### src/rtl/instr_encoder_pkg.sv
// Shared definitions for the instruction encoder: format codes,
// instruction field positions and the write-buffer depth.
package instr_encoder_pkg;

  typedef enum logic [1:0] {
    FMT_R   = 2'd0,
    FMT_I   = 2'd1,
    FMT_J   = 2'd2,
    FMT_ILL = 2'd3
  } fmt_e;

  localparam int OPCODE_LSB = 26;
  localparam int OPCODE_W   = 6;
  localparam int RS_LSB     = 21;
  localparam int RT_LSB     = 16;
  localparam int RD_LSB     = 11;
  localparam int SHAMT_LSB  = 6;
  localparam int REG_W      = 5;
  localparam int FUNC_LSB   = 0;
  localparam int FUNC_W     = 6;
  localparam int IMM_LSB    = 0;
  localparam int IMM_W      = 16;
  localparam int INDEX_LSB  = 0;
  localparam int INDEX_W    = 26;

  localparam int FIFO_DEPTH = 4;
  localparam int FIFO_AW    = $clog2(FIFO_DEPTH);

endpackage

### src/rtl/instr_encoder_if.sv
// Field-bundle input channel and instruction-memory write channel of the
// encoder. The master side offers bundles and accepts writes.
interface instr_encoder_if;
  import instr_encoder_pkg::*;

  logic        in_valid;
  logic        in_ready;
  fmt_e        fmt;
  logic [5:0]  opcode;
  logic [5:0]  func;
  logic [4:0]  rs;
  logic [4:0]  rt;
  logic [4:0]  rd;
  logic [4:0]  shamt;
  logic [15:0] immediate;
  logic [25:0] instr_index;
  logic        base_load;
  logic [31:0] base_addr;
  logic        wr_en;
  logic        wr_ready;
  logic [31:0] wr_addr;
  logic [31:0] wr_data;
  logic        err_illegal;
  logic [15:0] word_count;

  modport master (
    output in_valid, fmt, opcode, func, rs, rt, rd, shamt, immediate,
           instr_index, base_load, base_addr, wr_ready,
    input  in_ready, wr_en, wr_addr, wr_data, err_illegal, word_count
  );

  modport slave (
    input  in_valid, fmt, opcode, func, rs, rt, rd, shamt, immediate,
           instr_index, base_load, base_addr, wr_ready,
    output in_ready, wr_en, wr_addr, wr_data, err_illegal, word_count
  );

endinterface

### src/rtl/instr_encoder_fifo.sv
// Small synchronous FIFO buffering encoded words between acceptance and
// the memory write. Push is ignored when full, pop is ignored when empty.
module instr_fifo
  import instr_encoder_pkg::*;
(
  input  logic        clk,
  input  logic        reset_n,
  input  logic        push,
  input  logic [31:0] push_data,
  input  logic        pop,
  output logic [31:0] head,
  output logic        full,
  output logic        empty
);

  logic [31:0]        mem [FIFO_DEPTH];
  logic [FIFO_AW-1:0] wr_ptr;
  logic [FIFO_AW-1:0] rd_ptr;
  logic [FIFO_AW:0]   count;
  logic               do_push;
  logic               do_pop;

  assign full    = (count == (FIFO_AW+1)'(FIFO_DEPTH));
  assign empty   = (count == '0);
  assign do_push = push && !full;
  assign do_pop  = pop && !empty;
  assign head    = mem[rd_ptr];

  // Pointers and occupancy; reset empties the buffer.
  always_ff @(posedge clk or negedge reset_n) begin
    if (!reset_n) begin
      wr_ptr <= '0;
      rd_ptr <= '0;
      count  <= '0;
    end else begin
      if (do_push) wr_ptr <= wr_ptr + 1'b1;
      if (do_pop)  rd_ptr <= rd_ptr + 1'b1;
      case ({do_push, do_pop})
        2'b10:   count <= count + 1'b1;
        2'b01:   count <= count - 1'b1;
        default: count <= count;
      endcase
    end
  end

  // Word storage; contents need no reset because occupancy guards them.
  always_ff @(posedge clk) begin
    if (do_push) mem[wr_ptr] <= push_data;
  end

endmodule

### src/rtl/instr_encoder.sv
// Encodes R/I/J field bundles into 32-bit instruction words, buffers them
// and writes them to consecutive word addresses of instruction memory.
module instr_encoder
  import instr_encoder_pkg::*;
(
  input  logic            clk,
  input  logic            reset_n,
  instr_encoder_if.slave  bus
);

  logic [31:0] enc_word;
  logic [31:0] fifo_head;
  logic [31:0] wr_addr_q;
  logic [15:0] word_count_q;
  logic        err_q;
  logic        run_q;
  logic        fifo_full;
  logic        fifo_empty;
  logic        accept;
  logic        push;
  logic        wr_done;

  assign bus.in_ready    = run_q && !fifo_full;
  assign accept          = bus.in_valid && bus.in_ready;
  assign push            = accept && (bus.fmt != FMT_ILL);
  assign bus.wr_en       = !fifo_empty;
  assign wr_done         = bus.wr_en && bus.wr_ready;
  assign bus.wr_data     = fifo_empty ? 32'h0 : fifo_head;
  assign bus.wr_addr     = wr_addr_q;
  assign bus.word_count  = word_count_q;
  assign bus.err_illegal = err_q;

  // Assemble the instruction word; fields the format does not use are dropped.
  always_comb begin
    enc_word = '0;
    enc_word[OPCODE_LSB +: OPCODE_W] = bus.opcode;
    case (bus.fmt)
      FMT_R: begin
        enc_word[RS_LSB    +: REG_W]  = bus.rs;
        enc_word[RT_LSB    +: REG_W]  = bus.rt;
        enc_word[RD_LSB    +: REG_W]  = bus.rd;
        enc_word[SHAMT_LSB +: REG_W]  = bus.shamt;
        enc_word[FUNC_LSB  +: FUNC_W] = bus.func;
      end
      FMT_I: begin
        enc_word[RS_LSB  +: REG_W] = bus.rs;
        enc_word[RT_LSB  +: REG_W] = bus.rt;
        enc_word[IMM_LSB +: IMM_W] = bus.immediate;
      end
      FMT_J: begin
        enc_word[INDEX_LSB +: INDEX_W] = bus.instr_index;
      end
      default: enc_word = '0;
    endcase
  end

  instr_fifo u_fifo (
    .clk       (clk),
    .reset_n   (reset_n),
    .push      (push),
    .push_data (enc_word),
    .pop       (wr_done),
    .head      (fifo_head),
    .full      (fifo_full),
    .empty     (fifo_empty)
  );

  // Hold off acceptance until the first edge after reset is released.
  always_ff @(posedge clk or negedge reset_n) begin
    if (!reset_n) run_q <= 1'b0;
    else          run_q <= 1'b1;
  end

  // Write pointer: a base load overrides the post-write increment.
  always_ff @(posedge clk or negedge reset_n) begin
    if (!reset_n)          wr_addr_q <= 32'h0;
    else if (bus.base_load) wr_addr_q <= {bus.base_addr[31:2], 2'b00};
    else if (wr_done)      wr_addr_q <= wr_addr_q + 32'd4;
  end

  // Completed-write counter and one-cycle illegal-format flag.
  always_ff @(posedge clk or negedge reset_n) begin
    if (!reset_n) begin
      word_count_q <= 16'h0;
      err_q        <= 1'b0;
    end else begin
      if (wr_done) word_count_q <= word_count_q + 16'd1;
      err_q <= accept && (bus.fmt == FMT_ILL);
    end
  end

endmodule

### src/flat_wrapper.sv
// flat-port wrapper written by rule: the top's interface ports become plain ports
module instr_encoder_flat import instr_encoder_pkg::*;
  (clk, reset_n, bus_in_valid, bus_fmt, bus_opcode, bus_func, bus_rs, bus_rt, bus_rd, bus_shamt, bus_immediate, bus_instr_index, bus_base_load, bus_base_addr, bus_wr_ready, bus_in_ready, bus_wr_en, bus_wr_addr, bus_wr_data, bus_err_illegal, bus_word_count);
  instr_encoder_if bus_i ();
  input  logic clk;
  input  logic reset_n;
  input wire logic [$bits(bus_i.in_valid)-1:0] bus_in_valid;
  input wire logic [$bits(bus_i.fmt)-1:0] bus_fmt;
  input wire logic [$bits(bus_i.opcode)-1:0] bus_opcode;
  input wire logic [$bits(bus_i.func)-1:0] bus_func;
  input wire logic [$bits(bus_i.rs)-1:0] bus_rs;
  input wire logic [$bits(bus_i.rt)-1:0] bus_rt;
  input wire logic [$bits(bus_i.rd)-1:0] bus_rd;
  input wire logic [$bits(bus_i.shamt)-1:0] bus_shamt;
  input wire logic [$bits(bus_i.immediate)-1:0] bus_immediate;
  input wire logic [$bits(bus_i.instr_index)-1:0] bus_instr_index;
  input wire logic [$bits(bus_i.base_load)-1:0] bus_base_load;
  input wire logic [$bits(bus_i.base_addr)-1:0] bus_base_addr;
  input wire logic [$bits(bus_i.wr_ready)-1:0] bus_wr_ready;
  output wire logic [$bits(bus_i.in_ready)-1:0] bus_in_ready;
  output wire logic [$bits(bus_i.wr_en)-1:0] bus_wr_en;
  output wire logic [$bits(bus_i.wr_addr)-1:0] bus_wr_addr;
  output wire logic [$bits(bus_i.wr_data)-1:0] bus_wr_data;
  output wire logic [$bits(bus_i.err_illegal)-1:0] bus_err_illegal;
  output wire logic [$bits(bus_i.word_count)-1:0] bus_word_count;
  assign bus_i.in_valid = bus_in_valid;
  assign bus_i.fmt = bus_fmt;
  assign bus_i.opcode = bus_opcode;
  assign bus_i.func = bus_func;
  assign bus_i.rs = bus_rs;
  assign bus_i.rt = bus_rt;
  assign bus_i.rd = bus_rd;
  assign bus_i.shamt = bus_shamt;
  assign bus_i.immediate = bus_immediate;
  assign bus_i.instr_index = bus_instr_index;
  assign bus_i.base_load = bus_base_load;
  assign bus_i.base_addr = bus_base_addr;
  assign bus_i.wr_ready = bus_wr_ready;
  assign bus_in_ready = bus_i.in_ready;
  assign bus_wr_en = bus_i.wr_en;
  assign bus_wr_addr = bus_i.wr_addr;
  assign bus_wr_data = bus_i.wr_data;
  assign bus_err_illegal = bus_i.err_illegal;
  assign bus_word_count = bus_i.word_count;
  instr_encoder u_core (.clk(clk), .reset_n(reset_n), .bus(bus_i));
endmodule
### config.mk
export PLATFORM = asap7
export DESIGN_NAME = instr_encoder_flat
export DESIGN_NICKNAME = d
export VERILOG_FILES = /design/src/rtl/instr_encoder_pkg.sv /design/src/rtl/instr_encoder_if.sv /design/src/rtl/instr_encoder_fifo.sv /design/src/rtl/instr_encoder.sv /design/src/flat_wrapper.sv
export SDC_FILE = /design/constraint.sdc
export NUM_CORES = 1
export LEC_CHECK = 0
export BUFFER_PORTS_ARGS = -buffer_cell BUFx2_ASAP7_75t_R
export CAP_MARGIN = 40
export CORE_UTILIZATION = 40
export CORNER = BC
export CTS_CLUSTER_SIZE = 16
export DETAILED_ROUTE_END_ITERATION = 16
export RECOVER_POWER = 25
export SYNTH_ARGS = -nofsm -noshare
export SYNTH_HDL_FRONTEND = slang
export SYNTH_SLANG_ARGS = --single-unit
### constraint.sdc
# times in ps, capacitances in fF
create_clock -name clk -period 295 [get_ports clk]
set_clock_uncertainty 5 [all_clocks]
set_input_delay 14.75 -clock clk [delete_from_list [all_inputs] [get_ports clk]]
set_output_delay 14.75 -clock clk [all_outputs]
set_load 3 [all_outputs]
==> flow_summary.json, run 1 <==
{
  "setup_viol": 0,
  "wl_m2_mm": 1.28,
  "worstMarginPinSlew_ps": 129,
  "start_util": 0.406,
  "cts_setup_buffers": 0,
  "slew_headroom": 0.598,
  "m4_length_um": 223,
  "die_h_um": 20.6,
  "ys_ff_latch": 183,
  "diodes": 0,
  "seq_area_frac_synth": 0.421,
  "instances_no_fill": 1654,
  "cts.sinks": 183,
  "cts_buffers": 17,
  "hp-class": "in -> reg",
  "crit_arrival_ps": 261,
  "path_clk_slew_ps": 15,
  "die_w_um": 20.6,
  "ios": 196,
  "syn2layout_area_growth_pct": 29.2,
  "synth_top_area_frac": 0.270,
  "grt_use_total": 0.0901,
  "maxCapViolCount": 0,
  "ant_nets": 0,
  "drt_iter0_drc": 194,
  "drive_gt1_frac": 0.534,
  "crit_required_ps": 275,
  "cts_tree": "done",
  "critPathCaptureType": "primary output",
  "firstDrtPassIters": 4,
  "row_count": 68,
  "wl_per_cell_um": 1.90,
  "route.vias.total": 10900,
  "p_leak_nw": 104,
  "crit_type": "reg -> out",
  "nets": 1620,
  "gp_congestion": 0.532,
  "yosys.area_share.simple": 0.215,
  "dp_cells": 1389,
  "drt-vias-per-instance": 6.57,
  "h-tree-depth": 4,
  "grt_max_degree": 109,
  "fillerInstances": 1841,
  "grt_pass1_wl_mm": 5.01,
  "dieArea_sq_um": 424,
  "start_kind": "flop",
  "grt_pass1_vias": 10300,
  "drt_wl_total_mm": 3.15,
  "setup_tns_ps": 0,
  "place_area_sq_um": 156,
  "async_flop_share": 0.301,
  "post-dp-hpwl_mm": 1.98,
  "finalHoldViolCount": 0,
  "power_density_mw_per_mm2": 29400,
  "synth_comb_area_leader": "compound AO/OA/AOI/OAI gates",
  "synth_compound_area_frac": 0.240,
  "status": "complete, no violations",
  "max_freq_ghz": 3.56,
  "clk_latency_ps": 64,
  "yosysWarnings": 1,
  "coreArea_sq_um": 340,
  "synth_area_per_cell_sq_um": 0.131,
  "root_buffer": "BUFx4",
  "cts_max_path_buffers": 2,
  "globalRoute.totalOverflow": 0,
  "stdcell_area_sq_um": 178,
  "synth_xor_area_frac": 0.0478,
  "fin_crit_sh": 0.951,
  "port_buffers": 191,
  "p_total_mw": 5.25,
  "drc": 0,
  "finalCriticalPeriod_ps": 281,
  "synth_area_leaders": "DFFHQNx1, DFFASRHQNx1, NAND2x1",
  "ir_drop_uv": 11900,
  "drv_slew": 0,
  "synth_top_area_cell": "DFFHQNx1",
  "netlist_area_sq_um": 138,
  "rsz0062_at_grt": "false",
  "synth.distinct_cells": 28,
  "dpl_worst_slack_ps": 40.5,
  "postCtsHoldBufs": 232,
  "syn_inst": 1058,
  "synth-main-ff-cell": "DFFHQNx1",
  "wl_m3_mm": 1.53,
  "cts.repair.resized": 0,
  "crit_path_max_fanout": 108,
  "synth_fa_ha_area_frac": 0,
  "setup_ws_ps": 14.4
}
==> state kept, by name, summed over array words and instances, names as in the netlist <==
name                    count
u_core.bus.err_illegal      1
u_core.bus.word_count      16
u_core.bus.wr_addr         30
u_core.run_q                1
u_core.u_fifo.count         3
u_core.u_fifo.mem         128
u_core.u_fifo.rd_ptr        2
u_core.u_fifo.wr_ptr        2
==> layer usage <==
metal,share of wire,vias to the layer above,global-route usage
M1,-,4345,-
M2,0.41,5919,0.205
M3,0.49,479,0.183
M4,0.071,122,0.0258
M5,0.036,2,0.0245
M6,0,2,0
M7,0,-,0
==> worst max-delay path, stage by stage (launching register included) <==
cell and delay (ps):
DFFASRHQNx1 51, BUFx24 30, NAND2x1 26, OA211x2 23, OA21x2 15, BUFx2 16
==> area by class of cell <==
type                       count  area, sq um  share of cell area
tie                           58         2.54              0.0142
multi-input combinational    681         69.5               0.389
tap                          136         3.97              0.0222
clock buffer                  22         4.67              0.0261
inverter                     121         5.29              0.0297
sequential                   183         58.2               0.326
clock inverter                 8        0.933             0.00523
timing repair buffer         445         33.4               0.187
==> cell usage in the layout (no fill, tap or decap), types with 3 or more instances in the layout <==
cell type / instances
INVx1: 122
XNOR2x2: 38
OR2x2: 13
NOR2x1: 5
NAND2x1: 200
INVx5: 3
DFFASRHQNx1: 55
OR3x1: 19
OR5x1: 12
OAI21x1: 8
OR4x1: 20
DFFHQNx1: 128
BUFx3: 11
BUFx10: 16
BUFx24: 3
AO21x1: 41
BUFx2: 428
AND3x1: 7
TIEHIx1: 56
OR4x2: 4
AND2x2: 49
BUFx6f: 6
AO22x1: 28
OA21x2: 163
OA211x2: 65
==> worst paths after layout <==
| kind | start | slack, ps | depth (start not counted) | to |
|---|---|---|---|---|
| min in group asynchronous | reset_n | 10 | 6 | u_core.bus.wr_addr[17] |
| worst max register to register | u_core.u_fifo.count[0] | 36 | 7 | u_core.u_fifo.mem[1][8] |
| max in group asynchronous | reset_n | 181 | 7 | u_core.bus.word_count[10] |
| worst min-delay path | bus_opcode[0] | 2 | 5 | u_core.u_fifo.mem[3][26] |
| worst max-delay path | u_core.u_fifo.rd_ptr[0] | 14 | 5 | bus_wr_data[16] |
| worst min register to register | u_core.bus.word_count[15] | 38 | 2 | u_core.bus.word_count[15] |
==> synthesized netlist by cell type, types with 2 or more instances <==
library cell,n
AND2x2,49
AND3x1,7
AO21x1,41
AO22x1,28
AOI21x1,2
BUFx2,70
DFFASRHQNx1,55
DFFHQNx1,128
INVx1,121
NAND2x1,200
NOR2x1,5
OA211x2,65
OA21x2,163
OAI21x1,8
OR2x2,13
OR3x1,19
OR4x1,24
OR5x1,12
XNOR2x1,2
XNOR2x2,38
==> metrics by stage <==
step / utilization / hold WS [ps]
3_5_place_dp: 0.459 / 20.6
4_1_cts: 0.525 / 0.00418
6_report: 0.525 / 1.64
5_1_grt: 0.525 / 0.361
3_3_place_gp: 0.458 / 23.8
2_1_floorplan: - / -7.15
==> where the power goes <==
group	switching [mW]	total, mW	internal [mW]
combinational	1.08	2.51	1.44
sequential	0.322	1.91	1.58
clock	0.369	0.834	0.465
==> cells by family (layout without fill, tap and decap cells) <==
kind of cell	count (synthesis)	after routing
simple gates	331	331
other cells	2	58
compound gates	309	309
xor+xnor	41	41
buf+inv	192	596
flops	183	183
(Power assumes the default switching activity.)
==> run 2, diff against run 1 <==
--- a/config.mk
+++ b/config.mk
@@ -12,6 +12,9 @@
 export CTS_CLUSTER_SIZE = 16
 export DETAILED_ROUTE_END_ITERATION = 16
 export RECOVER_POWER = 25
+export SETUP_SLACK_MARGIN = 2.0
 export SYNTH_ARGS = -nofsm -noshare
 export SYNTH_HDL_FRONTEND = slang
+export SYNTH_HIERARCHICAL = 1
+export SYNTH_MINIMUM_KEEP_SIZE = 0
 export SYNTH_SLANG_ARGS = --single-unit
==> flow_summary.json, run 2 <==
{
  "critPathCaptureType": "flop",
  "m2_usage": 0.211,
  "status": "complete, no violations",
  "layout_commonest_cell": "BUFx2",
  "swShare": 0.351,
  "min_to": "u_core/bus.wr_addr[11]",
  "reg2reg_depth": 10,
  "fin_crit_sh": 0.948,
  "finalCriticalPeriod_ps": 280,
  "crit_required_ps": 349,
  "hp-class": "in -> reg",
  "drt-vias-per-instance": 6.38,
  "nets": 1726,
  "path_clk_slew_ps": 14,
  "diodes": 0,
  "cts_max_path_buffers": 2,
  "reg2reg_to": "u_core/u_fifo/mem[0][25]",
  "firstDrtPassIters": 4,
  "crit_path_max_fanout": 11,
  "start_kind": "flop",
  "dp_cells": 1451,
  "start_util": 0.408,
  "grt.busiest_layer": "M2",
  "rsz0062_at_grt": "false",
  "drt_wl_total_mm": 3.25,
  "synth_most_common_cell": "AO21x1",
  "synth_area_per_cell_sq_um": 0.128,
  "power_frac_comb": 0.477,
  "worstPathCellList": "NAND2x2 > NOR2x1 > NOR2x1 > AND3x1 > AND2x2 > OA211x2 > BUFx3 > NOR2x1 > AO21x1 > BUFx2",
  "async_flop_share": 0.301,
  "cts_tree": "done",
  "netlist_top_cells_count": "AO21x1, DFFHQNx1, INVx1, NOR2x1, AND2x2",
  "setup_ws_ps": 15.3,
  "min-delay-start": "bus_base_addr[11]",
  "route.vias.total": 11300,
  "crit_type": "reg -> reg",
  "rrSetupSlack_ps": 15,
  "ios": 196,
  "power_density_mw_per_mm2": 28100,
  "largest_register": "u_core/u_fifo/mem",
  "p_sw_mw": 1.83,
  "post-dp-hpwl_mm": 2.07,
  "setup_viol": 0,
  "port_buffers": 191,
  "crit_arrival_ps": 334,
  "yosysWarnings": 34,
  "root_buffer": "BUFx4",
  "worstMarginPinSlew_ps": 129,
  "row_count": 69,
  "instances_no_fill": 1764,
  "m4_usage": 0.0254,
  "slew_headroom": 0.597,
  "wl_m2_mm": 1.35,
  "grt_max_degree": 53,
  "drc": 0,
  "syn_inst": 1119,
  "stdcell_area_sq_um": 186,
  "hold_slack_ps": 3.25,
  "intPower_mw": 3.40,
  "drv_slew": 0,
  "grt_use_m3": 0.179,
  "die_w_um": 21.0,
  "cts.sinks": 183,
  "syn2layout_area_growth_pct": 29.5,
  "synth_top_area_frac": 0.260,
  "netlist_area_sq_um": 144,
  "dpl_worst_slack_ps": 29.0,
  "place_area_sq_um": 159,
  "largest_reg_flops": 128,
  "grt_pass1_wl_mm": 5.15,
  "drive_gt1_frac": 0.496,
  "cts_buffers": 17,
  "p_leak_nw": 108,
  "grt_pass1_vias": 10800,
  "wl_per_cell_um": 1.84,
  "utilization": 0.529,
  "setup_tns_ps": 0,
  "final_cell_mix": "BUFx2, AO21x1, DFFHQNx1",
  "cp_slowest_cell": "DFFASRHQNx1",
  "cpMostUsedCell": "NOR2x1",
  "ys_ff_latch": 183,
  "p_seq_frac": 0.359,
  "synth_top_area_cell": "DFFHQNx1",
  "seq_area_frac_synth": 0.405,
  "drt_iter0_drc": 203,
  "slowest_delay_ps": 58,
  "finalHoldViolCount": 0,
  "fillerInstances": 1918,
  "p_clk_frac": 0.164,
  "globalRoute.totalOverflow": 0,
  "coreArea_sq_um": 352,
  "max_freq_ghz": 3.57,
  "synth-main-ff-cell": "DFFHQNx1",
  "p_total_mw": 5.23,
  "gp_congestion": 0.547,
  "m4_length_um": 248,
  "synth.distinct_cells": 33,
  "ant_nets": 0,
  "die_h_um": 21.0,
  "synth_area_leaders": "DFFHQNx1, DFFASRHQNx1, AO21x1",
  "dieArea_sq_um": 439,
  "r2r-start": "u_core/u_fifo/count[0]",
  "ir_drop_uv": 8990,
  "grt_use_total": 0.0903,
  "maxCapViolCount": 0,
  "clk_latency_ps": 65,
  "h-tree-depth": 4,
  "min_path_cells": 6,
  "wl_m3_mm": 1.55
}
## run 2: repair_timing
item / in CTS / in global routing
pin swaps: 0 / 0
resized for setup: 0 / 2
hold endpoints to repair: 218 / 4
setup buffers: 1 / 2
hold buffers: 275 / 3
setup endpoints to repair: 1 / 24
## run 2: layout make-up
type	count	area, sq um	area share
multi-input combinational	725	71.5	0.384
sequential	183	58.2	0.312
timing repair buffer	500	37.4	0.201
inverter	128	5.61	0.0301
clock buffer	20	4.16	0.0223
tap	138	4.02	0.0216
clock inverter	12	2.78	0.0150
tie	58	2.54	0.0136
## run 2: critical path: cells and delay by family (launching register included)
kind / cells / cell delay (ps)
AOI/OAI and AO/OA: 2 / 54
buffers and inverters: 2 / 41
and+or+nand+nor: 6 / 111
DFF: 1 / 58
## run 2: logic make-up (layout without fill, tap and decap cells)
logic type,count (synthesis),in the layout,share of synthesized area
flip-flops,183,183,0.405
AND/OR/NAND/NOR,371,371,0.231
buffers and inverters,208,660,0.0975
other,3,58,0.000913
XOR/XNOR,36,36,0.0409
AO/OA/AOI/OAI,318,318,0.225
## run 2: metal layers
layer  share of wire  vias to the layer above
M1                 -                     4612
M2              0.41                     6001
M3              0.48                      521
M4             0.076                      121
M5             0.034                        0
M6                 0                        0
M7                 0                        -
## run 2: worst max-delay path by stage
stage | startpoint | endpoint | cells after the start
after floorplan | u_core/u_fifo/count[0] | u_core/u_fifo/count[2] | 9
after global placement | u_core/u_fifo/count[0] | u_core/u_fifo/mem[2][10] | 9
after detailed placement | u_core/u_fifo/count[0] | u_core/u_fifo/mem[2][10] | 9
after CTS | u_core/u_fifo/rd_ptr[1] | bus_wr_data[13] | 5
after global routing | u_core/u_fifo/rd_ptr[0] | bus_wr_data[24] | 6
final | u_core/u_fifo/count[0] | u_core/u_fifo/mem[0][25] | 10
## run 2: power by group through the flow
stage          sequential, mW  combinational, mW  clock, mW
2_1_floorplan            1.88               2.04          0
3_3_place_gp             1.92               2.33          0
3_5_place_dp             1.92               2.34          0
4_1_cts                  1.89               2.49      0.864
5_1_grt                  1.90               2.62      0.894
6_report                 1.88               2.50      0.856
==> run 3, diff against run 2 <==
--- a/config.mk
+++ b/config.mk
@@ -5,7 +5,7 @@
 export SDC_FILE = /design/constraint.sdc
 export NUM_CORES = 1
 export LEC_CHECK = 0
-export BUFFER_PORTS_ARGS = -buffer_cell BUFx2_ASAP7_75t_R
+export BUFFER_PORTS_ARGS = -buffer_cell BUFx4_ASAP7_75t_R
 export CAP_MARGIN = 40
 export CORE_UTILIZATION = 40
 export CORNER = BC
==> constraint.sdc (replaced) <==
# times in ps, capacitances in fF
create_clock -name clk -period 295 [get_ports clk]
set_clock_uncertainty 5 [all_clocks]
set_input_delay 14.75 -clock clk [delete_from_list [all_inputs] [get_ports clk]]
set_output_delay 14.75 -clock clk [all_outputs]
set_load 10 [all_outputs]
==> flow_summary.json, run 3 (synthesis results as in run 2) <==
{
  "setup_ws_ps": 7.51,
  "rsz0062_at_grt": "true",
  "grt_use_total": 0.0903,
  "drt-vias-per-instance": 6.49,
  "final_cell_mix": "BUFx2, BUFx4, AO21x1",
  "worstPathCellList": "BUFx4f > NAND2x1 > OA211x2 > AO21x1 > AND2x2 > BUFx4",
  "path_clk_slew_ps": 16,
  "cts_max_path_buffers": 2,
  "row_count": 69,
  "drive_gt1_frac": 0.478,
  "swShare": 0.383,
  "wl_per_cell_um": 1.88,
  "start_util": 0.408,
  "cts_buffers": 17,
  "layout_commonest_cell": "BUFx2",
  "diodes": 0,
  "p_leak_nw": 112,
  "nets": 1669,
  "status": "complete, no violations",
  "ios": 196,
  "crit_required_ps": 275,
  "cts.sinks": 183,
  "largest_register": "u_core/u_fifo/mem",
  "utilization": 0.531,
  "cp_num_buf_inv": 2,
  "power_density_mw_per_mm2": 30700,
  "largest_reg_flops": 128,
  "reg2reg_depth": 10,
  "hold_slack_ps": 2.50,
  "gp_congestion": 0.551,
  "power_frac_comb": 0.523,
  "route.vias.total": 11100,
  "start_kind": "flop",
  "setup_tns_ps": 0,
  "intPower_mw": 3.54,
  "p_seq_frac": 0.327,
  "finalHoldViolCount": 0,
  "grt_pass1_wl_mm": 5.16,
  "drt_iter0_drc": 256,
  "dpl_worst_slack_ps": 22.2,
  "grt_pass1_vias": 10800,
  "setup_viol": 0,
  "grt_max_degree": 93,
  "maxCapViolCount": 0,
  "drc": 0,
  "fillerInstances": 1926,
  "wl_m3_mm": 1.52,
  "crit_path_max_fanout": 38,
  "p_sw_mw": 2.20,
  "ir_drop_uv": 7760,
  "h-tree-depth": 4,
  "coreArea_sq_um": 352,
  "dieArea_sq_um": 439,
  "drv_slew": 0,
  "ant_nets": 0,
  "p_clk_frac": 0.150,
  "worstMarginPinSlew_ps": 129,
  "globalRoute.totalOverflow": 0,
  "critPathCaptureType": "primary output",
  "syn2layout_area_growth_pct": 30.0,
  "fin_crit_sh": 0.975,
  "clk_latency_ps": 65,
  "crit_arrival_ps": 268,
  "root_buffer": "BUFx4",
  "port_buffers": 191,
  "reg2reg_to": "u_core/u_fifo/mem[2][16]",
  "max_freq_ghz": 3.48,
  "cts_tree": "done",
  "post-dp-hpwl_mm": 2.06,
  "slew_headroom": 0.597,
  "m4_length_um": 230,
  "r2r-start": "u_core/u_fifo/count[0]",
  "firstDrtPassIters": 4,
  "cp_slowest_cell": "DFFASRHQNx1",
  "die_h_um": 21.0,
  "wl_m2_mm": 1.35,
  "hp-class": "in -> async",
  "finalCriticalPeriod_ps": 287,
  "critical-path-top-delay-family": "buffers and inverters",
  "crit_type": "reg -> out",
  "die_w_um": 21.0,
  "rrSetupSlack_ps": 21,
  "drt_wl_total_mm": 3.22,
  "slowest_delay_ps": 54
}
[run 3: cell count changes in the layout (fill, tap and decap cells not counted), moves of 2 or more]
cell,previous run,this run
BUFx4f,1,3
BUFx2,470,241
INVx5,3,1
INVx3,0,3
CKINVDCx8,3,0
BUFx4,2,181
BUFx3,20,13
BUFx24,1,3
[run 3: metrics by stage]
stage	instances	instance area [sq um]	power [mW]
after CTS	1702	187	5.75
final	1707	187	5.73
after global placement	1444	164	4.79
after detailed placement	1444	164	4.80
after global routing	1707	187	5.92
after floorplan	1174	146	4.33
[run 3: worst min-delay path, stage by stage]
cell	delay (ps)
BUFx2	10
BUFx2	11
BUFx2	11
BUFx4	16
BUFx2	36
[run 3: area by class of cell]
cell class / instances / area, sq um / share of cell area
Multi-Input combinational cell: 725 / 71.5 / 0.383
Inverter: 128 / 5.61 / 0.0300
Tap cell: 138 / 4.02 / 0.0215
Tie cell: 58 / 2.54 / 0.0136
Clock inverter: 9 / 1.52 / 0.00811
Timing Repair Buffer: 443 / 38.7 / 0.207
Sequential cell: 183 / 58.2 / 0.311
Clock buffer: 23 / 4.78 / 0.0256
[run 3: worst max-delay path by stage]
stage | start | end | slack [ps] | cells past startpoint
floorplan | u_core/u_fifo/count[0] | u_core/u_fifo/count[2] | 22 | 9
global placement | u_core/u_fifo/count[0] | u_core/u_fifo/mem[2][17] | 26 | 9
detailed placement | u_core/u_fifo/count[0] | u_core/u_fifo/mem[2][17] | 22 | 9
CTS | u_core/u_fifo/rd_ptr[0] | bus_wr_data[7] | 7 | 6
global route | u_core/u_fifo/rd_ptr[0] | bus_wr_data[8] | 2 | 6
finish | u_core/u_fifo/rd_ptr[0] | bus_wr_data[7] | 8 | 6
[run 3: power groups by stage]
stage               combinational [mW]  sequential, mW  clock (mW)
floorplan                         2.45            1.88           0
global placement                  2.89            1.91           0
global route                      3.12            1.90       0.896
finish                            3.00            1.88       0.859
detailed placement                2.90            1.91           0
CTS                               3.00            1.88       0.871
[run 3: repair_timing]
item	in CTS	in global routing
endpoints found under the setup margin	32	33
hold endpoints to repair	217	24
hold buffers	225	2
setup buffers	1	2
resized for setup	2	3
[run 3: routing by layer]
layer	share of wire	global-route usage	vias to the layer above
M3	0.47	0.178	510
M5	0.036	0.0256	0
M1	-	-	4499
M4	0.072	0.0268	115
M6	0	0	0
M2	0.42	0.211	5954
M7	0	0	-
